This run uses the IHP SG13G2 PDK with a modified .lib file. The gates' delay, capacitance and power values were changed, so the results differ from those of the original IHP SG13G2. The other PDK files (.lef, .gds, wire RC) are unchanged.

### config.mk
export PLATFORM = ihp-sg13g2
export DESIGN_NAME = alu_arbiter
export DESIGN_NICKNAME = d
export VERILOG_FILES = /design/src/rtl/alu_arbiter.sv
export SDC_FILE = /design/constraint.sdc
export NUM_CORES = 1
export LEC_CHECK = 0
export BUFFER_PORTS_ARGS = -buffer_cell sg13g2_buf_2
export CAP_MARGIN = 20
export CELL_PAD_IN_SITES_DETAIL_PLACEMENT = 2
export CELL_PAD_IN_SITES_GLOBAL_PLACEMENT = 2
export CORE_MARGIN = 22
export CORE_UTILIZATION = 32
export DETAILED_ROUTE_END_ITERATION = 10
export LIB_FILES = /design/modified/sg13g2_stdcell_typ_1p20V_25C.lib
export PLACE_DENSITY = 0.84
export RECOVER_POWER = 50
export REMOVE_ABC_BUFFERS = 1
export SYNTH_ARGS = -nofsm -noshare
export SYNTH_HDL_FRONTEND = slang
export SYNTH_SLANG_ARGS = --single-unit
### constraint.sdc
create_clock -name clk -period 1.57 [get_ports clk]
set_clock_uncertainty 0.1 [all_clocks]
set_input_delay 0.314 -clock clk [delete_from_list [all_inputs] [get_ports clk]]
set_output_delay 0.314 -clock clk [all_outputs]
set_load 0.01 [all_outputs]
### src/rtl/alu_arbiter.sv
// alu_arbiter: shares one combinational 8-bit ALU between two requesters.
// Round-robin grant in IDLE, operands held on the ALU for ALU_WAIT cycles,
// result held in RESP until the consumer takes it.
//
// state | meaning
// ------+------------------------------------------------------------
// IDLE  | no operation in flight; one valid requester may be granted
// EXEC  | operands driven to the ALU; wait_cnt counts down to capture
// RESP  | rsp_data/rsp_id held with rsp_valid until rsp_ready
module alu_arbiter #(
    parameter int ALU_WAIT = 1
) (
    input  logic       clk,
    input  logic       reset,
    input  logic       req0_valid,
    output logic       req0_ready,
    input  logic [3:0] req0_opcode,
    input  logic [7:0] req0_a,
    input  logic [7:0] req0_b,
    input  logic       req1_valid,
    output logic       req1_ready,
    input  logic [3:0] req1_opcode,
    input  logic [7:0] req1_a,
    input  logic [7:0] req1_b,
    output logic [3:0] alu_opcode,
    output logic [7:0] alu_a,
    output logic [7:0] alu_b,
    input  logic [7:0] alu_zout,
    output logic       rsp_valid,
    input  logic       rsp_ready,
    output logic       rsp_id,
    output logic [7:0] rsp_data,
    output logic       busy
);

    typedef enum logic [1:0] {
        IDLE = 2'd0,
        EXEC = 2'd1,
        RESP = 2'd2
    } state_t;

    // ALU_WAIT is limited to 1..4, so the countdown fits in two bits.
    localparam logic [1:0] WAIT_INIT = 2'(ALU_WAIT - 1);

    state_t     state_q, state_d;
    logic       last_grant_q, last_grant_d;
    logic [1:0] wait_cnt_q, wait_cnt_d;
    logic [3:0] alu_opcode_q, alu_opcode_d;
    logic [7:0] alu_a_q, alu_a_d;
    logic [7:0] alu_b_q, alu_b_d;
    logic [7:0] rsp_data_q, rsp_data_d;
    logic       rsp_id_q, rsp_id_d;

    logic       grant0, grant1;
    logic       ready0, ready1;

    // Round-robin pick: on contention the requester not granted last wins.
    assign grant0 = req0_valid & (~req1_valid | last_grant_q);
    assign grant1 = req1_valid & (~req0_valid | ~last_grant_q);

    // Next-state and handshake logic; ready is forced low while reset is high.
    always_comb begin
        state_d      = state_q;
        last_grant_d = last_grant_q;
        wait_cnt_d   = wait_cnt_q;
        alu_opcode_d = alu_opcode_q;
        alu_a_d      = alu_a_q;
        alu_b_d      = alu_b_q;
        rsp_data_d   = rsp_data_q;
        rsp_id_d     = rsp_id_q;
        ready0       = 1'b0;
        ready1       = 1'b0;

        case (state_q)
            IDLE: begin
                ready0 = grant0 & ~reset;
                ready1 = grant1 & ~reset;
                if (ready0 || ready1) begin
                    alu_opcode_d = ready1 ? req1_opcode : req0_opcode;
                    alu_a_d      = ready1 ? req1_a      : req0_a;
                    alu_b_d      = ready1 ? req1_b      : req0_b;
                    rsp_id_d     = ready1;
                    last_grant_d = ready1;
                    wait_cnt_d   = WAIT_INIT;
                    state_d      = EXEC;
                end
            end
            EXEC: begin
                if (wait_cnt_q == 2'd0) begin
                    rsp_data_d = alu_zout;
                    state_d    = RESP;
                end else begin
                    wait_cnt_d = wait_cnt_q - 2'd1;
                end
            end
            RESP: begin
                if (rsp_ready) begin
                    state_d = IDLE;
                end
            end
            default: begin
                state_d = IDLE;
            end
        endcase
    end

    // State and datapath registers; reset discards any operation in flight.
    always_ff @(posedge clk) begin
        if (reset) begin
            state_q      <= IDLE;
            last_grant_q <= 1'b1;
            wait_cnt_q   <= 2'd0;
            alu_opcode_q <= 4'd0;
            alu_a_q      <= 8'd0;
            alu_b_q      <= 8'd0;
            rsp_data_q   <= 8'd0;
            rsp_id_q     <= 1'b0;
        end else begin
            state_q      <= state_d;
            last_grant_q <= last_grant_d;
            wait_cnt_q   <= wait_cnt_d;
            alu_opcode_q <= alu_opcode_d;
            alu_a_q      <= alu_a_d;
            alu_b_q      <= alu_b_d;
            rsp_data_q   <= rsp_data_d;
            rsp_id_q     <= rsp_id_d;
        end
    end

    assign req0_ready = ready0;
    assign req1_ready = ready1;
    assign alu_opcode = alu_opcode_q;
    assign alu_a      = alu_a_q;
    assign alu_b      = alu_b_q;
    assign rsp_data   = rsp_data_q;
    assign rsp_id     = rsp_id_q;
    assign rsp_valid  = (state_q == RESP);
    assign busy       = (state_q != IDLE);

endmodule

### ihp-sg13g2_excerpts/config.mk
# From ihp-sg13g2/config.mk (excerpt)
# The design's config.mk overrides what is set with ?=.
export DONT_USE_CELLS += \
sg13g2_lgcp_1 \
sg13g2_sighold \
sg13g2_slgcp_1 \
sg13g2_dfrbp_2
export IO_PLACER_V ?= Metal2
export IO_PLACER_H ?= Metal3
export CORE_MARGIN ?= 17.5
export PLACE_DENSITY ?= 0.65
export MIN_ROUTING_LAYER    ?= Metal2
export MAX_ROUTING_LAYER    ?= Metal5
### ihp-sg13g2_excerpts/tech.lef
# From ihp-sg13g2/lef/sg13g2_tech.lef (excerpt)
LAYER Metal2
  TYPE ROUTING ;
  DIRECTION VERTICAL ;
  PITCH 0.48 ;
  WIDTH 0.20 ;
END Metal2
LAYER Metal3
  TYPE ROUTING ;
  DIRECTION HORIZONTAL ;
  PITCH 0.42 ;
  WIDTH 0.20 ;
END Metal3
LAYER Metal4
  TYPE ROUTING ;
  DIRECTION VERTICAL ;
  PITCH 0.48 ;
  WIDTH 0.20 ;
END Metal4
LAYER Metal5
  TYPE ROUTING ;
  DIRECTION HORIZONTAL ;
  PITCH 0.42 ;
  WIDTH 0.20 ;
END Metal5
# From ihp-sg13g2/lef/sg13g2_stdcell.lef (excerpt)
SITE CoreSite
  CLASS CORE ;
  SIZE 0.48 BY 3.78 ;
END CoreSite
### ihp-sg13g2_excerpts/setRC.tcl
# From ihp-sg13g2/setRC.tcl (excerpt)
# Resistance in kohm and capacitance in pF, per um of wire. Final timing uses extracted values instead.
set_layer_rc -layer Metal2 -resistance 2.53519E-03 -capacitance 1.69121E-04
set_layer_rc -layer Metal3 -resistance 1.54329E-03 -capacitance 1.82832E-04
set_layer_rc -layer Metal4 -resistance 6.31424E-04 -capacitance 1.66454E-04
set_layer_rc -layer Metal5 -resistance 6.84051E-04 -capacitance 8.57431E-05
set_wire_rc -signal -resistance 2.07259E-03 -capacitance 1.73072E-04
set_wire_rc -clock -resistance 2.48603E-03 -capacitance 1.44812E-04
### ihp-sg13g2_excerpts/modified/cells.lib
/* modified .lib: these are not the original PDK's values */
/* An excerpt, not the whole library; the values are the modified ones that the flow read. Cells:
   for some kinds of gate, the type with the most instances after synthesis (run 1). It also covers
   part of the worst setup path after synthesis (run 1). Delay tables are given for some arcs of
   that path, cut to the rows and columns near its slews and loads. The other tables are samples,
   cut to their first index points. Other cells, attributes and tables are omitted. */
/* /design/modified/sg13g2_stdcell_typ_1p20V_25C.lib (modified) */
library (sg13g2_stdcell_typ_1p20V_25C) {
  delay_model : table_lookup;
  capacitive_load_unit (1,pf);
  leakage_power_unit : "1pW";
  time_unit : "1ns";
  voltage_unit : "1V";
  nom_voltage : 1.2;
  power_lut_template (POWER_7x7ds1) {
    variable_1 : input_transition_time;
    variable_2 : total_output_net_capacitance;
  }
  lu_table_template (TIMING_DELAY_7x7ds1) {
    variable_1 : input_net_transition;
    variable_2 : total_output_net_capacitance;
  }
  power_lut_template (passive_POWER_7x1ds1) {
    variable_1 : input_transition_time;
  }
  cell (sg13g2_a21oi_2) {
    area : 14.5152;
    cell_leakage_power : 249.551;
    pin (Y) {
      direction : "output";
      function : "!((A1*A2)+B1)";
      timing () {
        related_pin : "A1";
        timing_sense : negative_unate;
        timing_type : combinational;
        cell_rise (TIMING_DELAY_7x7ds1) {
          index_1 ("0.0186, 0.0966");
          index_2 ("0.001, 0.0468");
          values ( \
            "0.0465312, 0.194587", \
            "0.0733547, 0.229873" \
          );
        }
      }
      internal_power () {
        related_pin : "B1";
        rise_power (POWER_7x7ds1) {
          index_1 ("0.0186, 0.0966");
          index_2 ("0.001, 0.0468");
          values ( \
            "0.00306369, 0.0037685", \
            "0.00305421, 0.00346364" \
          );
        }
      }
    }
    pin (A1) {
      direction : "input";
      capacitance : 0.00447604;
      rise_capacitance : 0.00443374;
      fall_capacitance : 0.00451833;
    }
    pin (A2) {
      direction : "input";
      capacitance : 0.00468182;
      rise_capacitance : 0.00475195;
      fall_capacitance : 0.00461168;
    }
    pin (B1) {
      direction : "input";
      capacitance : 0.00434288;
      rise_capacitance : 0.00445187;
      fall_capacitance : 0.00423389;
    }
  }
  cell (sg13g2_and2_1) {
    area : 9.072;
    cell_leakage_power : 209.167;
    pin (X) {
      direction : "output";
      function : "(A*B)";
      timing () {
        related_pin : "A";
        timing_sense : positive_unate;
        timing_type : combinational;
        cell_rise (TIMING_DELAY_7x7ds1) {
          index_1 ("0.0186, 0.0966");
          index_2 ("0.001, 0.0234, 0.039");
          values ( \
            "0.0669605, 0.136433, 0.180573", \
            "0.0994721, 0.169927, 0.213991" \
          );
        }
      }
    }
    pin (A) {
      direction : "input";
      capacitance : 0.00249171;
      rise_capacitance : 0.00249348;
      fall_capacitance : 0.00248993;
    }
    pin (B) {
      direction : "input";
      capacitance : 0.0024854;
      rise_capacitance : 0.00253771;
      fall_capacitance : 0.00243309;
    }
  }
  cell (sg13g2_buf_1) {
    area : 7.2576;
    cell_leakage_power : 102.595;
    pin (X) {
      direction : "output";
      function : "A";
    }
    pin (A) {
      direction : "input";
      capacitance : 0.00165227;
      rise_capacitance : 0.00167369;
      fall_capacitance : 0.00163086;
    }
  }
  cell (sg13g2_buf_4) {
    area : 14.5152;
    pin (X) {
      direction : "output";
      function : "A";
      timing () {
        related_pin : "A";
        timing_sense : positive_unate;
        timing_type : combinational;
        cell_fall (TIMING_DELAY_7x7ds1) {
          index_1 ("0.0186, 0.0966");
          index_2 ("0.001, 0.0936");
          values ( \
            "0.0674402, 0.136778", \
            "0.107833, 0.178259" \
          );
        }
      }
    }
    pin (A) {
      direction : "input";
      capacitance : 0.00270257;
      rise_capacitance : 0.00281722;
      fall_capacitance : 0.00258793;
    }
  }
  cell (sg13g2_buf_8) {
    area : 23.5872;
    pin (X) {
      direction : "output";
      function : "A";
      timing () {
        related_pin : "A";
        timing_sense : positive_unate;
        timing_type : combinational;
        cell_fall (TIMING_DELAY_7x7ds1) {
          index_1 ("0.0186, 0.0966");
          index_2 ("0.001, 0.1872");
          values ( \
            "0.0680841, 0.138871", \
            "0.108214, 0.180307" \
          );
        }
      }
    }
    pin (A) {
      direction : "input";
      capacitance : 0.00625302;
      rise_capacitance : 0.00635746;
      fall_capacitance : 0.00614859;
    }
  }
  cell (sg13g2_dfrbpq_1) {
    area : 48.9888;
    cell_leakage_power : 571.778;
    pin (Q) {
      direction : "output";
      function : "IQ";
      timing () {
        related_pin : "CLK";
        timing_sense : non_unate;
        timing_type : rising_edge;
        cell_rise (TIMING_DELAY_7x7ds1) {
          index_1 ("0.0186, 0.0966");
          index_2 ("0.001, 0.0234, 0.039");
          values ( \
            "0.0969134, 0.137365, 0.164221", \
            "0.120207, 0.161015, 0.187943" \
          );
        }
      }
    }
    pin (CLK) {
      direction : "input";
      capacitance : 0.00276968;
      rise_capacitance : 0.00296935;
      fall_capacitance : 0.00253673;
      internal_power () {
        rise_power (passive_POWER_7x1ds1) {
          index_1 ("0.0186, 0.0966");
          values ( \
            "0.0110468, 0.0106605" \
          );
        }
      }
    }
    pin (D) {
      direction : "input";
      capacitance : 0.00141962;
      rise_capacitance : 0.00140953;
      fall_capacitance : 0.00142972;
    }
    pin (RESET_B) {
      direction : "input";
      capacitance : 0.00508666;
      rise_capacitance : 0.00509659;
      fall_capacitance : 0.00507838;
    }
    ff (IQ,IQN) {
      clear : "RESET_B'";
      clocked_on : "CLK";
      next_state : "D";
    }
  }
  cell (sg13g2_inv_1) {
    area : 5.4432;
    cell_leakage_power : 96.3949;
    pin (Y) {
      direction : "output";
      function : "!(A)";
    }
    pin (A) {
      direction : "input";
      capacitance : 0.00249468;
      rise_capacitance : 0.0025397;
      fall_capacitance : 0.00244967;
    }
  }
  cell (sg13g2_inv_4) {
    area : 10.8864;
    pin (Y) {
      direction : "output";
      function : "!(A)";
      timing () {
        related_pin : "A";
        timing_sense : negative_unate;
        timing_type : combinational;
        cell_rise (TIMING_DELAY_7x7ds1) {
          index_1 ("0.0186, 0.0966");
          index_2 ("0.001, 0.0936");
          values ( \
            "0.0178797, 0.0903183", \
            "0.0332406, 0.135702" \
          );
        }
      }
    }
    pin (A) {
      direction : "input";
      capacitance : 0.00976236;
      rise_capacitance : 0.0099374;
      fall_capacitance : 0.00958723;
    }
  }
  cell (sg13g2_mux2_1) {
    area : 18.144;
    cell_leakage_power : 342.411;
    pin (X) {
      direction : "output";
      function : "(!S*A0)+(S*A1)";
      timing () {
        related_pin : "A0";
        timing_sense : positive_unate;
        timing_type : combinational;
        cell_rise (TIMING_DELAY_7x7ds1) {
          index_1 ("0.0186, 0.0966");
          index_2 ("0.001, 0.0234, 0.039");
          values ( \
            "0.080873, 0.153164, 0.198604", \
            "0.117227, 0.189858, 0.235397" \
          );
        }
      }
      internal_power () {
        related_pin : "S";
        rise_power (POWER_7x7ds1) {
          index_1 ("0.0186, 0.0966, 0.174");
          index_2 ("0.001, 0.0234");
          values ( \
            "0.00662604, 0.00690388", \
            "0.00655936, 0.00682311", \
            "0.00653659, 0.00674865" \
          );
        }
      }
    }
    pin (A0) {
      direction : "input";
      capacitance : 0.00291958;
      rise_capacitance : 0.00296416;
      fall_capacitance : 0.00287498;
    }
    pin (A1) {
      direction : "input";
      capacitance : 0.00302884;
      rise_capacitance : 0.00307325;
      fall_capacitance : 0.00298444;
    }
    pin (S) {
      direction : "input";
      capacitance : 0.00530283;
      rise_capacitance : 0.00535142;
      fall_capacitance : 0.00525423;
    }
  }
  cell (sg13g2_nand2_1) {
    area : 7.2576;
    cell_leakage_power : 107.244;
    pin (Y) {
      direction : "output";
      function : "!(A*B)";
    }
    pin (A) {
      direction : "input";
      capacitance : 0.0024819;
      rise_capacitance : 0.00251777;
      fall_capacitance : 0.00244603;
    }
    pin (B) {
      direction : "input";
      capacitance : 0.00256118;
      rise_capacitance : 0.00266259;
      fall_capacitance : 0.00245977;
    }
  }
  cell (sg13g2_nand3_1) {
    area : 9.072;
    pin (Y) {
      direction : "output";
      function : "!(A*B*C)";
      timing () {
        related_pin : "B";
        timing_sense : negative_unate;
        timing_type : combinational;
        cell_fall (TIMING_DELAY_7x7ds1) {
          index_1 ("0.0186, 0.0966, 0.174");
          index_2 ("0.001, 0.0234");
          values ( \
            "0.0591794, 0.209394", \
            "0.088024, 0.247602", \
            "0.107045, 0.282618" \
          );
        }
      }
    }
    pin (A) {
      direction : "input";
      capacitance : 0.0024766;
      rise_capacitance : 0.00250754;
      fall_capacitance : 0.00244567;
    }
    pin (B) {
      direction : "input";
      capacitance : 0.00258816;
      rise_capacitance : 0.00267882;
      fall_capacitance : 0.0024975;
    }
    pin (C) {
      direction : "input";
      capacitance : 0.00256209;
      rise_capacitance : 0.00266621;
      fall_capacitance : 0.00245796;
    }
  }
  cell (sg13g2_nor2_1) {
    area : 7.2576;
    cell_leakage_power : 100.337;
    pin (Y) {
      direction : "output";
      function : "!(A+B)";
      timing () {
        related_pin : "B";
        timing_sense : negative_unate;
        timing_type : combinational;
        cell_rise (TIMING_DELAY_7x7ds1) {
          index_1 ("0.0186, 0.0966, 0.174");
          index_2 ("0.001, 0.0234");
          values ( \
            "0.0216207, 0.102409", \
            "0.0355742, 0.123945", \
            "0.0431113, 0.144234" \
          );
        }
      }
    }
    pin (A) {
      direction : "input";
      capacitance : 0.0026758;
      rise_capacitance : 0.00265072;
      fall_capacitance : 0.00270088;
    }
    pin (B) {
      direction : "input";
      capacitance : 0.00256877;
      rise_capacitance : 0.00263364;
      fall_capacitance : 0.0025039;
    }
  }
  cell (sg13g2_o21ai_1) {
    area : 9.072;
    cell_leakage_power : 216.554;
    pin (Y) {
      direction : "output";
      function : "!((A1+A2)*B1)";
      timing () {
        related_pin : "A1";
        timing_sense : negative_unate;
        timing_type : combinational;
        cell_rise (TIMING_DELAY_7x7ds1) {
          index_1 ("0.0186, 0.0966");
          index_2 ("0.001, 0.0234");
          values ( \
            "0.0461206, 0.154303", \
            "0.0657903, 0.176662" \
          );
        }
      }
    }
    pin (A1) {
      direction : "input";
      capacitance : 0.00256238;
      rise_capacitance : 0.00263278;
      fall_capacitance : 0.00249198;
    }
    pin (A2) {
      direction : "input";
      capacitance : 0.00253886;
      rise_capacitance : 0.00268093;
      fall_capacitance : 0.00239678;
    }
    pin (B1) {
      direction : "input";
      capacitance : 0.00243932;
      rise_capacitance : 0.00250771;
      fall_capacitance : 0.00237093;
    }
  }
  cell (sg13g2_tiehi) {
    area : 7.2576;
    cell_leakage_power : 78.3892;
    pin (L_HI) {
      direction : "output";
      function : "1";
    }
  }
}
# results with the modified .lib
# [Cells and area after synthesis (run 1), for the excerpt's cell types]
[synth_cell_usage] lib_cell="inv_1" count=42 total_area_um2=228.6
[synth_cell_usage] lib_cell="dfrbpq_1" count=34 total_area_um2=1665.6
[synth_cell_usage] lib_cell="o21ai_1" count=23 total_area_um2=208.7
[synth_cell_usage] lib_cell="nand2_1" count=22 total_area_um2=159.7
[synth_cell_usage] lib_cell="mux2_1" count=20 total_area_um2=362.9
[synth_cell_usage] lib_cell="a21oi_2" count=19 total_area_um2=275.8
[synth_cell_usage] lib_cell="buf_1" count=7 total_area_um2=50.8
[synth_cell_usage] lib_cell="nor2_1" count=6 total_area_um2=43.5
[synth_cell_usage] lib_cell="and2_1" count=3 total_area_um2=27.2
[synth_cell_usage] lib_cell="buf_8" count=2 total_area_um2=47.2
[synth_cell_usage] lib_cell="buf_4" count=2 total_area_um2=29.0
[synth_cell_usage] lib_cell="nand3_1" count=2 total_area_um2=18.1
[synth_cell_usage] lib_cell="inv_4" count=1 total_area_um2=10.9
[synth_cell_usage] lib_cell="tiehi" count=1 total_area_um2=7.3
[synth_cell_usage] lib_cell="other types (8)" count=23 total_area_um2=215.9
[synth_cell_usage] lib_cell="total" count=207 total_area_um2=3351.2

# [Cell delays on the worst setup path before layout (run 1)]
# Ideal clock, no wire load.
[synth_launch] path_kind="input to output" port_arrival_ns=0.3140
[synth_path_arcs] lib_cell="buf_4" pins="A to X" edge_in_out="fall to fall" input_slew_ns=0.0000 fanout=6 load_pF=0.0203 arc_delay_ns=0.0722 out_arrival_ns=0.3862
[synth_path_arcs] lib_cell="inv_4" pins="A to Y" edge_in_out="fall to rise" input_slew_ns=0.0322 fanout=5 load_pF=0.0112 arc_delay_ns=0.0291 out_arrival_ns=0.4153
[synth_path_arcs] lib_cell="nand3_1" pins="B to Y" edge_in_out="rise to fall" input_slew_ns=0.0231 fanout=1 load_pF=0.0026 arc_delay_ns=0.0715 out_arrival_ns=0.4869
[synth_path_arcs] lib_cell="buf_4" pins="A to X" edge_in_out="fall to fall" input_slew_ns=0.0527 fanout=3 load_pF=0.0176 arc_delay_ns=0.0976 out_arrival_ns=0.5844
[synth_path_arcs] lib_cell="buf_8" pins="A to X" edge_in_out="fall to fall" input_slew_ns=0.0319 fanout=10 load_pF=0.0498 arc_delay_ns=0.0935 out_arrival_ns=0.6780
[synth_path_arcs] lib_cell="nor2_1" pins="B to Y" edge_in_out="fall to rise" input_slew_ns=0.0371 fanout=1 load_pF=0.0100 arc_delay_ns=0.0581 out_arrival_ns=0.7361
[synth_path_end] arrival_time_ns=0.7361 t_required_ns=1.1560 setup_slack_ns=0.4199

# results with the modified .lib
==> impl_metrics.xml, run 1 <==
<?xml version="1.0" encoding="UTF-8"?>
<metrics>
  <group name="route">
    <metric name="routed_wirelength" unit="microns">8790</metric>
    <metric name="wirelength_metal2" unit="microns">4780</metric>
    <metric name="residual_drc" unit="">0</metric>
    <metric name="detail-route-antenna-nets" unit="">0</metric>
    <metric name="detailroute.wirelength.metal4" unit="microns">18</metric>
    <metric name="detailroute.via_count" unit="">1654</metric>
    <metric name="avgViaCountPerCell" unit="">4.79</metric>
    <metric name="avgRoutedWirePerCell" unit="microns">25.5</metric>
    <metric name="detail_route.first_pass.iterations" unit="">3</metric>
    <metric name="metal3_length" unit="microns">3990</metric>
    <metric name="starting_drc_count_in_detailed_routing" unit="">50</metric>
  </group>
  <group name="clock_network">
    <metric name="holdBufCountCts" unit="">0</metric>
    <metric name="cts_num_sinks" unit="">34</metric>
    <metric name="max_h_tree_level" unit="">3</metric>
    <metric name="post_cts_resized" unit="">0</metric>
    <metric name="cts.clk_slew.worst_paths" unit="ns">0.04</metric>
    <metric name="clkLatencyLatePin" unit="ns">0.23</metric>
    <metric name="postCtsSetupRepairBufs" unit="">0</metric>
    <metric name="ctsRootBufferMaster" unit="">sg13g2_buf_4</metric>
    <metric name="clk_path_buf_depth" unit="">2</metric>
    <metric name="cts_tree" unit="">done</metric>
    <metric name="tritoncts.num_buffers" unit="">9</metric>
  </group>
  <group name="power_and_ir_drop">
    <metric name="total_power" unit="mW">2.01</metric>
    <metric name="power.static_leakage" unit="nW">464</metric>
    <metric name="power.density_cell_area" unit="mW/mm^2">444</metric>
    <metric name="peakVddDrop" unit="mV">3.62</metric>
  </group>
  <group name="timing">
    <metric name="timing.slew.headroom" unit="%">92.9</metric>
    <metric name="setup-tns-final" unit="ns">0</metric>
    <metric name="highest_attainable_clock_frequency" unit="MHz">818</metric>
    <metric name="drv_slew" unit="">0</metric>
    <metric name="setup_viol" unit="">0</metric>
    <metric name="rsz_0062_raised_after_global_routing" unit="">false</metric>
    <metric name="finalCritPeriodShare" unit="%">77.9</metric>
    <metric name="finalWorstSetupSlack" unit="ns">0.347</metric>
    <metric name="holdWs" unit="ns">0.112</metric>
    <metric name="hold_violations" unit="">0</metric>
    <metric name="fanout_violations" unit="">0</metric>
    <metric name="actual_transition_at_the_worst_max_transition_pin" unit="ns">0.177</metric>
    <metric name="final_period_minus_worst_setup_slack" unit="ns">1.22</metric>
  </group>
  <group name="setup_path">
    <metric name="critical-path-slowest-cell" unit="">sg13g2_nand3_1</metric>
    <metric name="critPathRequiredTime" unit="ns">1.16</metric>
    <metric name="crit_top_cell" unit="">sg13g2_buf_2</metric>
    <metric name="critical_path.startpoint_type" unit="">primary input</metric>
    <metric name="critical_path.max_fanout" unit="">6</metric>
    <metric name="critical_path.cell_chain" unit="">buf_2, nand2_1, nand3_1, nor2_1, buf_2</metric>
    <metric name="worst_ep_arrival_time" unit="ns">0.81</metric>
    <metric name="crit_type" unit="">in -&gt; out</metric>
    <metric name="crit_path_max_incr_delay" unit="ns">0.18</metric>
    <metric name="end_kind" unit="">primary output</metric>
  </group>
  <group name="place">
    <metric name="placedCellCount" unit="">330</metric>
    <metric name="placedInstanceArea" unit="sq mm">0.00435</metric>
    <metric name="preCtsSetupSlack" unit="ns">0.282</metric>
    <metric name="detailed_place_hpwl" unit="microns">7490</metric>
    <metric name="gp_routability_congestion" unit="">0.565</metric>
    <metric name="count_of_buffers_inserted_at_the_top_level_ports" unit="">85</metric>
  </group>
  <group name="grt">
    <metric name="grt.total_usage" unit="%">5.75</metric>
    <metric name="antenna_found_initial" unit="">0</metric>
    <metric name="grt_overflow" unit="">0</metric>
    <metric name="vias_in_the_first_global_route" unit="">1920</metric>
    <metric name="grt_max_degree" unit="">9</metric>
    <metric name="wire_length_of_the_first_global_routing_pass" unit="microns">13300</metric>
  </group>
  <group name="flow_run">
    <metric name="drv.max_cap_violation_count" unit="">0</metric>
  </group>
  <group name="synthesis">
    <metric name="ys_types" unit="">22</metric>
    <metric name="netlist_instances" unit="">207</metric>
    <metric name="yosysWarningCount" unit="">1</metric>
    <metric name="post_synthesis_cell_area" unit="sq mm">0.00335</metric>
    <metric name="ff_latch_count_synth" unit="">34</metric>
    <metric name="post_synth.cell_area_avg" unit="sq um">16.2</metric>
    <metric name="synth.yosys.seq_area_share" unit="%">49.7</metric>
  </group>
  <group name="floorplan">
    <metric name="design.die.area" unit="sq mm">0.0214</metric>
    <metric name="number_of_top_level_pins" unit="">86</metric>
    <metric name="effective_utilization_at_floorplan" unit="%">33.4</metric>
    <metric name="fp.dieH" unit="microns">146</metric>
    <metric name="core" unit="sq mm">0.0100</metric>
    <metric name="rows" unit="">26</metric>
    <metric name="taps" unit="">0</metric>
    <metric name="dieWidth" unit="microns">146</metric>
  </group>
  <group name="status">
    <metric name="outcome" unit="">complete, no violations</metric>
  </group>
  <group name="finish">
    <metric name="antennaDiodeCount" unit="">0</metric>
    <metric name="post_route_cells_drive_above_1_share" unit="%">27.5</metric>
    <metric name="post-route-cell-area" unit="sq mm">0.00452</metric>
    <metric name="fill_cells" unit="">713</metric>
    <metric name="syn_to_final_growth" unit="%">34.9</metric>
    <metric name="stdcell_count" unit="">345</metric>
    <metric name="fin_util" unit="%">45.0</metric>
    <metric name="num-nets-final" unit="">394</metric>
  </group>
  <group name="min_path">
    <metric name="worst_hold_path_type" unit="">reg -&gt; reg</metric>
  </group>
</metrics>
[worst max-delay path, delay by kind of cell]
family | cells | cell delay, ns
buffers and inverters | 2 | 0.19
AND/OR/NAND/NOR | 3 | 0.30
[worst paths after layout]
check | start | slack [ns] | end | depth (start not counted)
min | wait_cnt_q[1] | 0.11 | wait_cnt_q[1] | 2
max reg2reg | state_q[0] | 0.57 | alu_a[3] | 5
max | req0_valid | 0.35 | req1_ready | 5
min reg2reg | wait_cnt_q[1] | 0.11 | wait_cnt_q[1] | 2
[cell usage after synthesis]
master           number  area share [%]
sg13g2_a21oi_1       13             3.5
sg13g2_a21oi_2       19             8.2
sg13g2_a22oi_1        1            0.32
sg13g2_and2_1         3            0.81
sg13g2_buf_1          7             1.5
sg13g2_buf_2          2            0.54
sg13g2_buf_4          2            0.87
sg13g2_buf_8          2             1.4
sg13g2_dfrbpq_1      34              50
sg13g2_inv_1         42             6.8
sg13g2_inv_4          1            0.32
sg13g2_mux2_1        20              11
sg13g2_nand2_1       22             4.8
sg13g2_nand2b_1       1            0.27
sg13g2_nand3_1        2            0.54
sg13g2_nand3b_1       1            0.38
sg13g2_nor2_1         6             1.3
sg13g2_nor2b_1        2            0.54
sg13g2_nor3_1         2            0.54
sg13g2_nor4_1         1            0.32
sg13g2_o21ai_1       23             6.2
sg13g2_tiehi          1            0.22
[registers in the layout, indices dropped and copies added, names as in the netlist]
signal / flops
alu_opcode: 4
alu_b: 8
rsp_data: 8
wait_cnt_q: 2
state_q: 2
alu_a: 8
last_grant_q: 1
rsp_id: 1
[logic make-up (layout without fill, tap and decap cells)]
family,count (synthesis),count (layout),share of synthesized area (%)
and+or+nand+nor,40,40,9.47
AOI/OAI and AO/OA,56,56,18.3
muxes,20,20,10.8
buffers and inverters,56,161,11.5
DFF,34,34,49.7
other,1,34,0.217
[power breakdown]
part	switching [mW]	total, mW	internal (mW)
sequential	0.0245	1.29	1.26
combinational	0.159	0.258	0.0990
clock	0.210	0.463	0.253
total	0.393	2.01	1.61
[layout make-up]
cell class / instances / area (sq um) / area share, %
Timing Repair Buffer: 103 / 856 / 18.9
Inverter: 43 / 240 / 5.30
Sequential cell: 34 / 1670 / 36.9
Tie cell: 34 / 247 / 5.46
Clock buffer: 15 / 218 / 4.82
Multi-Input combinational cell: 116 / 1290 / 28.6
[cells in the final DEF, fill, tap and decap left out]
| cell type | count |
|---|---|
| sg13g2_nor2_1 | 6 |
| sg13g2_nand2_1 | 22 |
| sg13g2_buf_2 | 60 |
| sg13g2_nor2b_1 | 2 |
| sg13g2_nor4_1 | 1 |
| sg13g2_tiehi | 34 |
| sg13g2_a21oi_1 | 13 |
| sg13g2_dfrbpq_1 | 34 |
| sg13g2_and2_1 | 3 |
| sg13g2_inv_1 | 42 |
| sg13g2_nor3_1 | 2 |
| sg13g2_nand3_1 | 2 |
| sg13g2_inv_4 | 1 |
| sg13g2_buf_4 | 15 |
| sg13g2_nand2b_1 | 1 |
| sg13g2_buf_1 | 43 |
| sg13g2_o21ai_1 | 23 |
| sg13g2_mux2_1 | 20 |
| sg13g2_a21oi_2 | 19 |
| sg13g2_a22oi_1 | 1 |
| sg13g2_nand3b_1 | 1 |
[layer usage]
| metal | vias to the layer above | share of wire [%] | global-route usage [%] |
|---|---|---|---|
| Metal1 | 922 | - | - |
| Metal2 | 724 | 54 | 13.9 |
| Metal3 | 8 | 45 | 9.55 |
| Metal4 | 0 | 0.20 | 0 |
| Metal5 | - | 0 | 0 |
Note: power is estimated with default switching activity, not from simulation.
==> run 2, diff against run 1 <==
--- a/config.mk
+++ b/config.mk
@@ -10,10 +10,10 @@
 export CELL_PAD_IN_SITES_DETAIL_PLACEMENT = 2
 export CELL_PAD_IN_SITES_GLOBAL_PLACEMENT = 2
 export CORE_MARGIN = 22
-export CORE_UTILIZATION = 32
+export CORE_UTILIZATION = 30
 export DETAILED_ROUTE_END_ITERATION = 10
 export LIB_FILES = /design/modified/sg13g2_stdcell_typ_1p20V_25C.lib
-export PLACE_DENSITY = 0.84
+export PLACE_DENSITY = 0.79
 export RECOVER_POWER = 50
 export REMOVE_ABC_BUFFERS = 1
 export SYNTH_ARGS = -nofsm -noshare
==> constraint.sdc (replaced) <==
create_clock -name clk -period 1.13 [get_ports clk]
set_clock_uncertainty 0.1 [all_clocks]
set_input_delay 0.226 -clock clk [delete_from_list [all_inputs] [get_ports clk]]
set_output_delay 0.226 -clock clk [all_outputs]
set_load 0.01 [all_outputs]
# results with the modified .lib
==> impl_metrics.xml, run 2 (synthesis gave the netlist of run 1 again) <==
<?xml version="1.0" encoding="UTF-8"?>
<metrics>
  <group name="floorplan">
    <metric name="rows" unit="">27</metric>
    <metric name="fp.dieH" unit="microns">150</metric>
    <metric name="dieWidth" unit="microns">150</metric>
    <metric name="effective_utilization_at_floorplan" unit="%">31.1</metric>
    <metric name="design.die.area" unit="sq mm">0.0224</metric>
    <metric name="core" unit="sq mm">0.0108</metric>
    <metric name="taps" unit="">0</metric>
    <metric name="number_of_top_level_pins" unit="">86</metric>
  </group>
  <group name="timing">
    <metric name="holdWs" unit="ns">0.0644</metric>
    <metric name="finalCritPeriodShare" unit="%">92.7</metric>
    <metric name="actual_transition_at_the_worst_max_transition_pin" unit="ns">0.176</metric>
    <metric name="finalWorstSetupSlack" unit="ns">0.0828</metric>
    <metric name="rsz_0062_raised_after_global_routing" unit="">false</metric>
    <metric name="timing.slew.headroom" unit="%">93.0</metric>
    <metric name="drv_slew" unit="">0</metric>
    <metric name="highest_attainable_clock_frequency" unit="MHz">955</metric>
    <metric name="setup_viol" unit="">0</metric>
    <metric name="final_period_minus_worst_setup_slack" unit="ns">1.05</metric>
    <metric name="fanout_violations" unit="">0</metric>
    <metric name="hold_violations" unit="">0</metric>
  </group>
  <group name="setup_path">
    <metric name="critical_path.max_fanout" unit="">4</metric>
    <metric name="crit_path_leading_delay_family" unit="">buffers and inverters</metric>
    <metric name="worst_r2r_startpoint" unit="">last_grant_q</metric>
    <metric name="worst_ep_arrival_time" unit="ns">0.72</metric>
    <metric name="ff_to_ff_end" unit="">alu_a[0]</metric>
    <metric name="critical_path.cell_chain" unit="">nand2_2, nand3_1, buf_2, nor2_1, buf_2</metric>
    <metric name="critical_path_buf_inv_count" unit="">2</metric>
    <metric name="path_depth" unit="">5</metric>
    <metric name="critical_path.startpoint_type" unit="">flop</metric>
    <metric name="critical-path-slowest-cell" unit="">sg13g2_dfrbpq_2</metric>
    <metric name="end_kind" unit="">primary output</metric>
    <metric name="crit_top_cell" unit="">sg13g2_buf_2</metric>
    <metric name="crit_type" unit="">reg -&gt; out</metric>
    <metric name="ff2ff_path_depth" unit="">6</metric>
    <metric name="worst-r2r-setup-slack" unit="ns">0.15</metric>
    <metric name="critPathRequiredTime" unit="ns">0.80</metric>
    <metric name="crit_path_max_incr_delay" unit="ns">0.13</metric>
  </group>
  <group name="route">
    <metric name="starting_drc_count_in_detailed_routing" unit="">52</metric>
    <metric name="detailroute.wirelength.metal4" unit="microns">6</metric>
    <metric name="avgViaCountPerCell" unit="">4.86</metric>
    <metric name="avgRoutedWirePerCell" unit="microns">24.8</metric>
    <metric name="detailroute.via_count" unit="">1720</metric>
    <metric name="detail_route.first_pass.iterations" unit="">4</metric>
    <metric name="wirelength_metal2" unit="microns">4670</metric>
    <metric name="detail-route-antenna-nets" unit="">0</metric>
    <metric name="metal3_length" unit="microns">4090</metric>
    <metric name="routed_wirelength" unit="microns">8760</metric>
    <metric name="residual_drc" unit="">0</metric>
  </group>
  <group name="finish">
    <metric name="final_cell_mix" unit="">67 x sg13g2_buf_2, 44 x sg13g2_buf_1, 42 x sg13g2_inv_1, 34 x sg13g2_tiehi, 33 x sg13g2_dfrbpq_1</metric>
    <metric name="post-route-cell-area" unit="sq mm">0.00461</metric>
    <metric name="num-nets-final" unit="">403</metric>
    <metric name="post_route_cells_drive_above_1_share" unit="%">29.7</metric>
    <metric name="stdcell_count" unit="">354</metric>
    <metric name="mostFrequentLayoutCell" unit="">sg13g2_buf_2</metric>
    <metric name="antennaDiodeCount" unit="">0</metric>
    <metric name="regArea" unit="sq mm">0.00167</metric>
    <metric name="syn_to_final_growth" unit="%">37.6</metric>
    <metric name="multi_input_comb_area" unit="sq mm">0.00130</metric>
    <metric name="fill_cells" unit="">765</metric>
  </group>
  <group name="place">
    <metric name="detailed_place_hpwl" unit="microns">7380</metric>
    <metric name="count_of_buffers_inserted_at_the_top_level_ports" unit="">85</metric>
    <metric name="placedInstanceArea" unit="sq mm">0.00441</metric>
    <metric name="gp_routability_congestion" unit="">0.532</metric>
    <metric name="preCtsSetupSlack" unit="ns">-0.0783</metric>
    <metric name="placedCellCount" unit="">336</metric>
  </group>
  <group name="flow_run">
    <metric name="drv.max_cap_violation_count" unit="">0</metric>
  </group>
  <group name="clock_network">
    <metric name="clkLatencyLatePin" unit="ns">0.23</metric>
    <metric name="max_h_tree_level" unit="">3</metric>
    <metric name="cts_tree" unit="">done</metric>
    <metric name="tritoncts.num_buffers" unit="">9</metric>
    <metric name="cts_num_sinks" unit="">34</metric>
    <metric name="ctsRootBufferMaster" unit="">sg13g2_buf_4</metric>
    <metric name="cts.clk_slew.worst_paths" unit="ns">0.04</metric>
    <metric name="clk_path_buf_depth" unit="">2</metric>
  </group>
  <group name="status">
    <metric name="outcome" unit="">complete, no violations</metric>
  </group>
  <group name="min_path">
    <metric name="worst_hold_path_type" unit="">in -&gt; reg</metric>
    <metric name="hold-path-cell-count" unit="">3</metric>
    <metric name="hold_path_end" unit="">rsp_data[5]</metric>
    <metric name="hold_path.startpoint" unit="">alu_zout[5]</metric>
  </group>
  <group name="grt">
    <metric name="antenna_found_initial" unit="">0</metric>
    <metric name="grt_max_degree" unit="">9</metric>
    <metric name="vias_in_the_first_global_route" unit="">1976</metric>
    <metric name="wire_length_of_the_first_global_routing_pass" unit="microns">13000</metric>
    <metric name="grt_overflow" unit="">0</metric>
    <metric name="grt.total_usage" unit="%">5.38</metric>
  </group>
  <group name="power_and_ir_drop">
    <metric name="power.static_leakage" unit="nW">520</metric>
    <metric name="peakVddDrop" unit="mV">8.24</metric>
    <metric name="power.density_cell_area" unit="mW/mm^2">606</metric>
  </group>
</metrics>
## run 2: worst reg2reg max path, stage delays in order, from the launching register on
cell             delay [ns]
sg13g2_dfrbpq_2        0.13
sg13g2_nand2_2         0.05
sg13g2_nand3_1         0.06
sg13g2_buf_1           0.12
sg13g2_buf_4           0.17
sg13g2_mux2_1          0.19
sg13g2_a21oi_2         0.08
## run 2: how the worst max path moves through the flow
stage,endpoint,slack [ns],from
3_5_place_dp,alu_a[0],-0.08,req0_valid
6_report,req1_ready,0.08,last_grant_q
4_1_cts,req1_ready,0.03,last_grant_q
2_1_floorplan,alu_b[6],-0.59,req0_valid
5_1_grt,req1_ready,0.003,last_grant_q
3_3_place_gp,alu_b[7],-0.003,req0_valid
## run 2: stage by stage
stage          util, %  setup TNS [ns]  power [mW]
2_1_floorplan        -          -11.78        1.99
3_3_place_gp      40.9         -0.0115        2.18
3_5_place_dp      40.9          -0.767        2.19
4_1_cts           43.0               0        2.84
5_1_grt           42.8               0        2.92
6_report          42.8               0        2.80
## run 2: routing by layer
metal	part of all wire (%)	up-vias	GRT usage, %
Metal5	0	-	0
Metal1	-	942	-
Metal4	0.068	0	0
Metal2	53	774	13.1
Metal3	47	4	8.92
## run 2: area by class of cell
cell class                 instances  area share (%)
clock buffer                      15            4.72
timing repair buffer             112            20.4
multi-input combinational        116            28.1
tie                               34            5.35
sequential                        34            36.2
inverter                          43            5.19
## run 2: power breakdown
part,internal [mW],switching (mW)
logic,0.146,0.223
clock network,0.351,0.287
registers,1.75,0.0338
## run 2: what timing repair did
action	4_1_cts	5_1_grt
hold buffers	0	0
setup endpoints to repair	1	10
pin swaps	1	1
resized for setup	0	4
setup buffers	1	2
==> run 3, diff against run 2 <==
--- a/config.mk
+++ b/config.mk
@@ -7,7 +7,7 @@
 export LEC_CHECK = 0
 export BUFFER_PORTS_ARGS = -buffer_cell sg13g2_buf_2
 export CAP_MARGIN = 20
-export CELL_PAD_IN_SITES_DETAIL_PLACEMENT = 2
+export CELL_PAD_IN_SITES_DETAIL_PLACEMENT = 1
 export CELL_PAD_IN_SITES_GLOBAL_PLACEMENT = 2
 export CORE_MARGIN = 22
 export CORE_UTILIZATION = 30
# results with the modified .lib
==> impl_metrics.xml, run 3 (synthesis gave the netlist of run 1 again) <==
<?xml version="1.0" encoding="UTF-8"?>
<metrics>
  <group name="min_path">
    <metric name="hold-path-cell-count" unit="">3</metric>
    <metric name="worst_hold_path_type" unit="">in -&gt; reg</metric>
  </group>
  <group name="place">
    <metric name="count_of_buffers_inserted_at_the_top_level_ports" unit="">85</metric>
    <metric name="placedInstanceArea" unit="sq mm">0.00441</metric>
    <metric name="gp_routability_congestion" unit="">0.532</metric>
    <metric name="detailed_place_hpwl" unit="microns">6870</metric>
  </group>
  <group name="timing">
    <metric name="finalCritPeriodShare" unit="%">91.4</metric>
    <metric name="setup_viol" unit="">0</metric>
    <metric name="hold_violations" unit="">0</metric>
    <metric name="timing.slew.headroom" unit="%">93.0</metric>
    <metric name="holdWs" unit="ns">0.0601</metric>
    <metric name="highest_attainable_clock_frequency" unit="MHz">968</metric>
    <metric name="setup-tns-final" unit="ns">0</metric>
    <metric name="rsz_0062_raised_after_global_routing" unit="">false</metric>
    <metric name="actual_transition_at_the_worst_max_transition_pin" unit="ns">0.175</metric>
    <metric name="final_period_minus_worst_setup_slack" unit="ns">1.03</metric>
    <metric name="fanout_violations" unit="">0</metric>
    <metric name="drv_slew" unit="">0</metric>
  </group>
  <group name="power_and_ir_drop">
    <metric name="peakVddDrop" unit="mV">5.14</metric>
    <metric name="power.density_cell_area" unit="mW/mm^2">604</metric>
    <metric name="power.static_leakage" unit="nW">487</metric>
    <metric name="total_power" unit="mW">2.80</metric>
  </group>
  <group name="route">
    <metric name="starting_drc_count_in_detailed_routing" unit="">51</metric>
    <metric name="detailroute.via_count" unit="">1713</metric>
    <metric name="detailroute.wirelength.metal4" unit="microns">37</metric>
    <metric name="avgViaCountPerCell" unit="">4.78</metric>
    <metric name="residual_drc" unit="">0</metric>
    <metric name="detail-route-antenna-nets" unit="">0</metric>
    <metric name="routed_wirelength" unit="microns">8200</metric>
    <metric name="detail_route.first_pass.iterations" unit="">4</metric>
    <metric name="avgRoutedWirePerCell" unit="microns">22.9</metric>
    <metric name="wirelength_metal2" unit="microns">4170</metric>
    <metric name="metal3_length" unit="microns">3970</metric>
  </group>
  <group name="finish">
    <metric name="final_cell_mix" unit="">68 x sg13g2_buf_2, 48 x sg13g2_buf_1, 42 x sg13g2_inv_1, 34 x sg13g2_tiehi, 33 x sg13g2_dfrbpq_1</metric>
    <metric name="syn_to_final_growth" unit="%">38.4</metric>
    <metric name="mostFrequentLayoutCell" unit="">sg13g2_buf_2</metric>
    <metric name="post-route-cell-area" unit="sq mm">0.00464</metric>
    <metric name="num-nets-final" unit="">407</metric>
    <metric name="fill_cells" unit="">812</metric>
    <metric name="fin_util" unit="%">43.0</metric>
    <metric name="post_route_cells_drive_above_1_share" unit="%">29.6</metric>
    <metric name="antennaDiodeCount" unit="">0</metric>
  </group>
  <group name="setup_path">
    <metric name="crit_top_cell" unit="">sg13g2_buf_2</metric>
    <metric name="critical_path.startpoint_type" unit="">flop</metric>
    <metric name="crit_type" unit="">reg -&gt; out</metric>
    <metric name="end_kind" unit="">primary output</metric>
    <metric name="critical_path_buf_inv_count" unit="">2</metric>
    <metric name="crit_path_leading_delay_family" unit="">buffers and inverters</metric>
    <metric name="crit_path_max_incr_delay" unit="ns">0.12</metric>
    <metric name="critPathRequiredTime" unit="ns">0.80</metric>
    <metric name="critical-path-slowest-cell" unit="">sg13g2_dfrbpq_2</metric>
    <metric name="worst_ep_arrival_time" unit="ns">0.71</metric>
    <metric name="critical_path.max_fanout" unit="">2</metric>
    <metric name="worst-r2r-setup-slack" unit="ns">0.14</metric>
    <metric name="path_depth" unit="">5</metric>
    <metric name="ff2ff_path_depth" unit="">6</metric>
    <metric name="critical_path.cell_chain" unit="">nand2_2, nand3_1, buf_2, nor2_2, buf_2</metric>
  </group>
  <group name="clock_network">
    <metric name="clk_path_buf_depth" unit="">2</metric>
    <metric name="cts_num_sinks" unit="">34</metric>
    <metric name="max_h_tree_level" unit="">3</metric>
    <metric name="cts.clk_slew.worst_paths" unit="ns">0.04</metric>
    <metric name="ctsRootBufferMaster" unit="">sg13g2_buf_4</metric>
    <metric name="tritoncts.num_buffers" unit="">9</metric>
    <metric name="cts_tree" unit="">done</metric>
    <metric name="clkLatencyLatePin" unit="ns">0.23</metric>
  </group>
  <group name="grt">
    <metric name="vias_in_the_first_global_route" unit="">1925</metric>
    <metric name="grt_max_degree" unit="">9</metric>
    <metric name="antenna_found_initial" unit="">0</metric>
    <metric name="wire_length_of_the_first_global_routing_pass" unit="microns">12200</metric>
    <metric name="grt_overflow" unit="">0</metric>
    <metric name="grt.total_usage" unit="%">5.14</metric>
  </group>
  <group name="floorplan">
    <metric name="fp.dieH" unit="microns">150</metric>
    <metric name="taps" unit="">0</metric>
    <metric name="number_of_top_level_pins" unit="">86</metric>
    <metric name="design.die.area" unit="sq mm">0.0224</metric>
    <metric name="dieWidth" unit="microns">150</metric>
    <metric name="rows" unit="">27</metric>
    <metric name="effective_utilization_at_floorplan" unit="%">31.1</metric>
    <metric name="core" unit="sq mm">0.0108</metric>
  </group>
  <group name="flow_run">
    <metric name="drv.max_cap_violation_count" unit="">0</metric>
  </group>
  <group name="status">
    <metric name="outcome" unit="">complete, no violations</metric>
  </group>
</metrics>
==> run 3: changes by cell type in the layout (fill, tap and decap cells not counted) <==
cell           previous run  this run
sg13g2_buf_2             67        68
sg13g2_buf_4             16        15
sg13g2_buf_1             44        48
sg13g2_nor2_2             0         1
sg13g2_nor2_1             6         5
==> run 3: through the flow <==
stage	setup slack, ns	cells
floorplan	-0.590	227
global placement	-0.00298	336
detailed placement	-0.0856	336
CTS	0.00840	352
global route	0.00448	358
finish	0.0971	358
==> run 3: metal layers <==
layer / vias up / part of all wire [%] / track usage, %
Metal5: - / 0.20 / 0
Metal1: 948 / - / -
Metal4: 4 / 0.45 / 0
Metal3: 14 / 48 / 8.76
Metal2: 747 / 51 / 12.2
==> run 3: power by group <==
group	internal (mW)	switching, mW
Clock	0.351	0.300
Sequential	1.75	0.0315
Combinational	0.148	0.218
==> run 3: worst reg2reg max path: cells and delay by family, from the launching register on <==
family | cells | stage delay [ns]
compound gates | 1 | 0.08
buf+inv | 2 | 0.30
flops | 1 | 0.12
mux | 1 | 0.21
simple gates | 2 | 0.11
==> run 3: what timing repair did <==
action / CTS / global route
resized for setup: 0 / 4
hold buffers: 0 / 0
pin swaps: 1 / 1
setup buffers: 1 / 6
endpoints found under the setup margin: 1 / 6
==> run 3: cell type report <==
type	count	area [sq um]	share of cell area (%)
tie cells	34	247	5.32
inverters	43	240	5.16
repair buffers	116	965	20.8
multi-input cells	116	1300	28.1
flip-flops and latches	34	1670	36.0
clock buffers	15	218	4.69
==> run 3: worst paths after layout <==
check,startpoint,to
hold reg to reg,wait_cnt_q[1],wait_cnt_q[1]
setup / recovery,last_grant_q,req1_ready
setup reg to reg,last_grant_q,alu_a[0]
hold / removal,alu_zout[4],rsp_data[4]
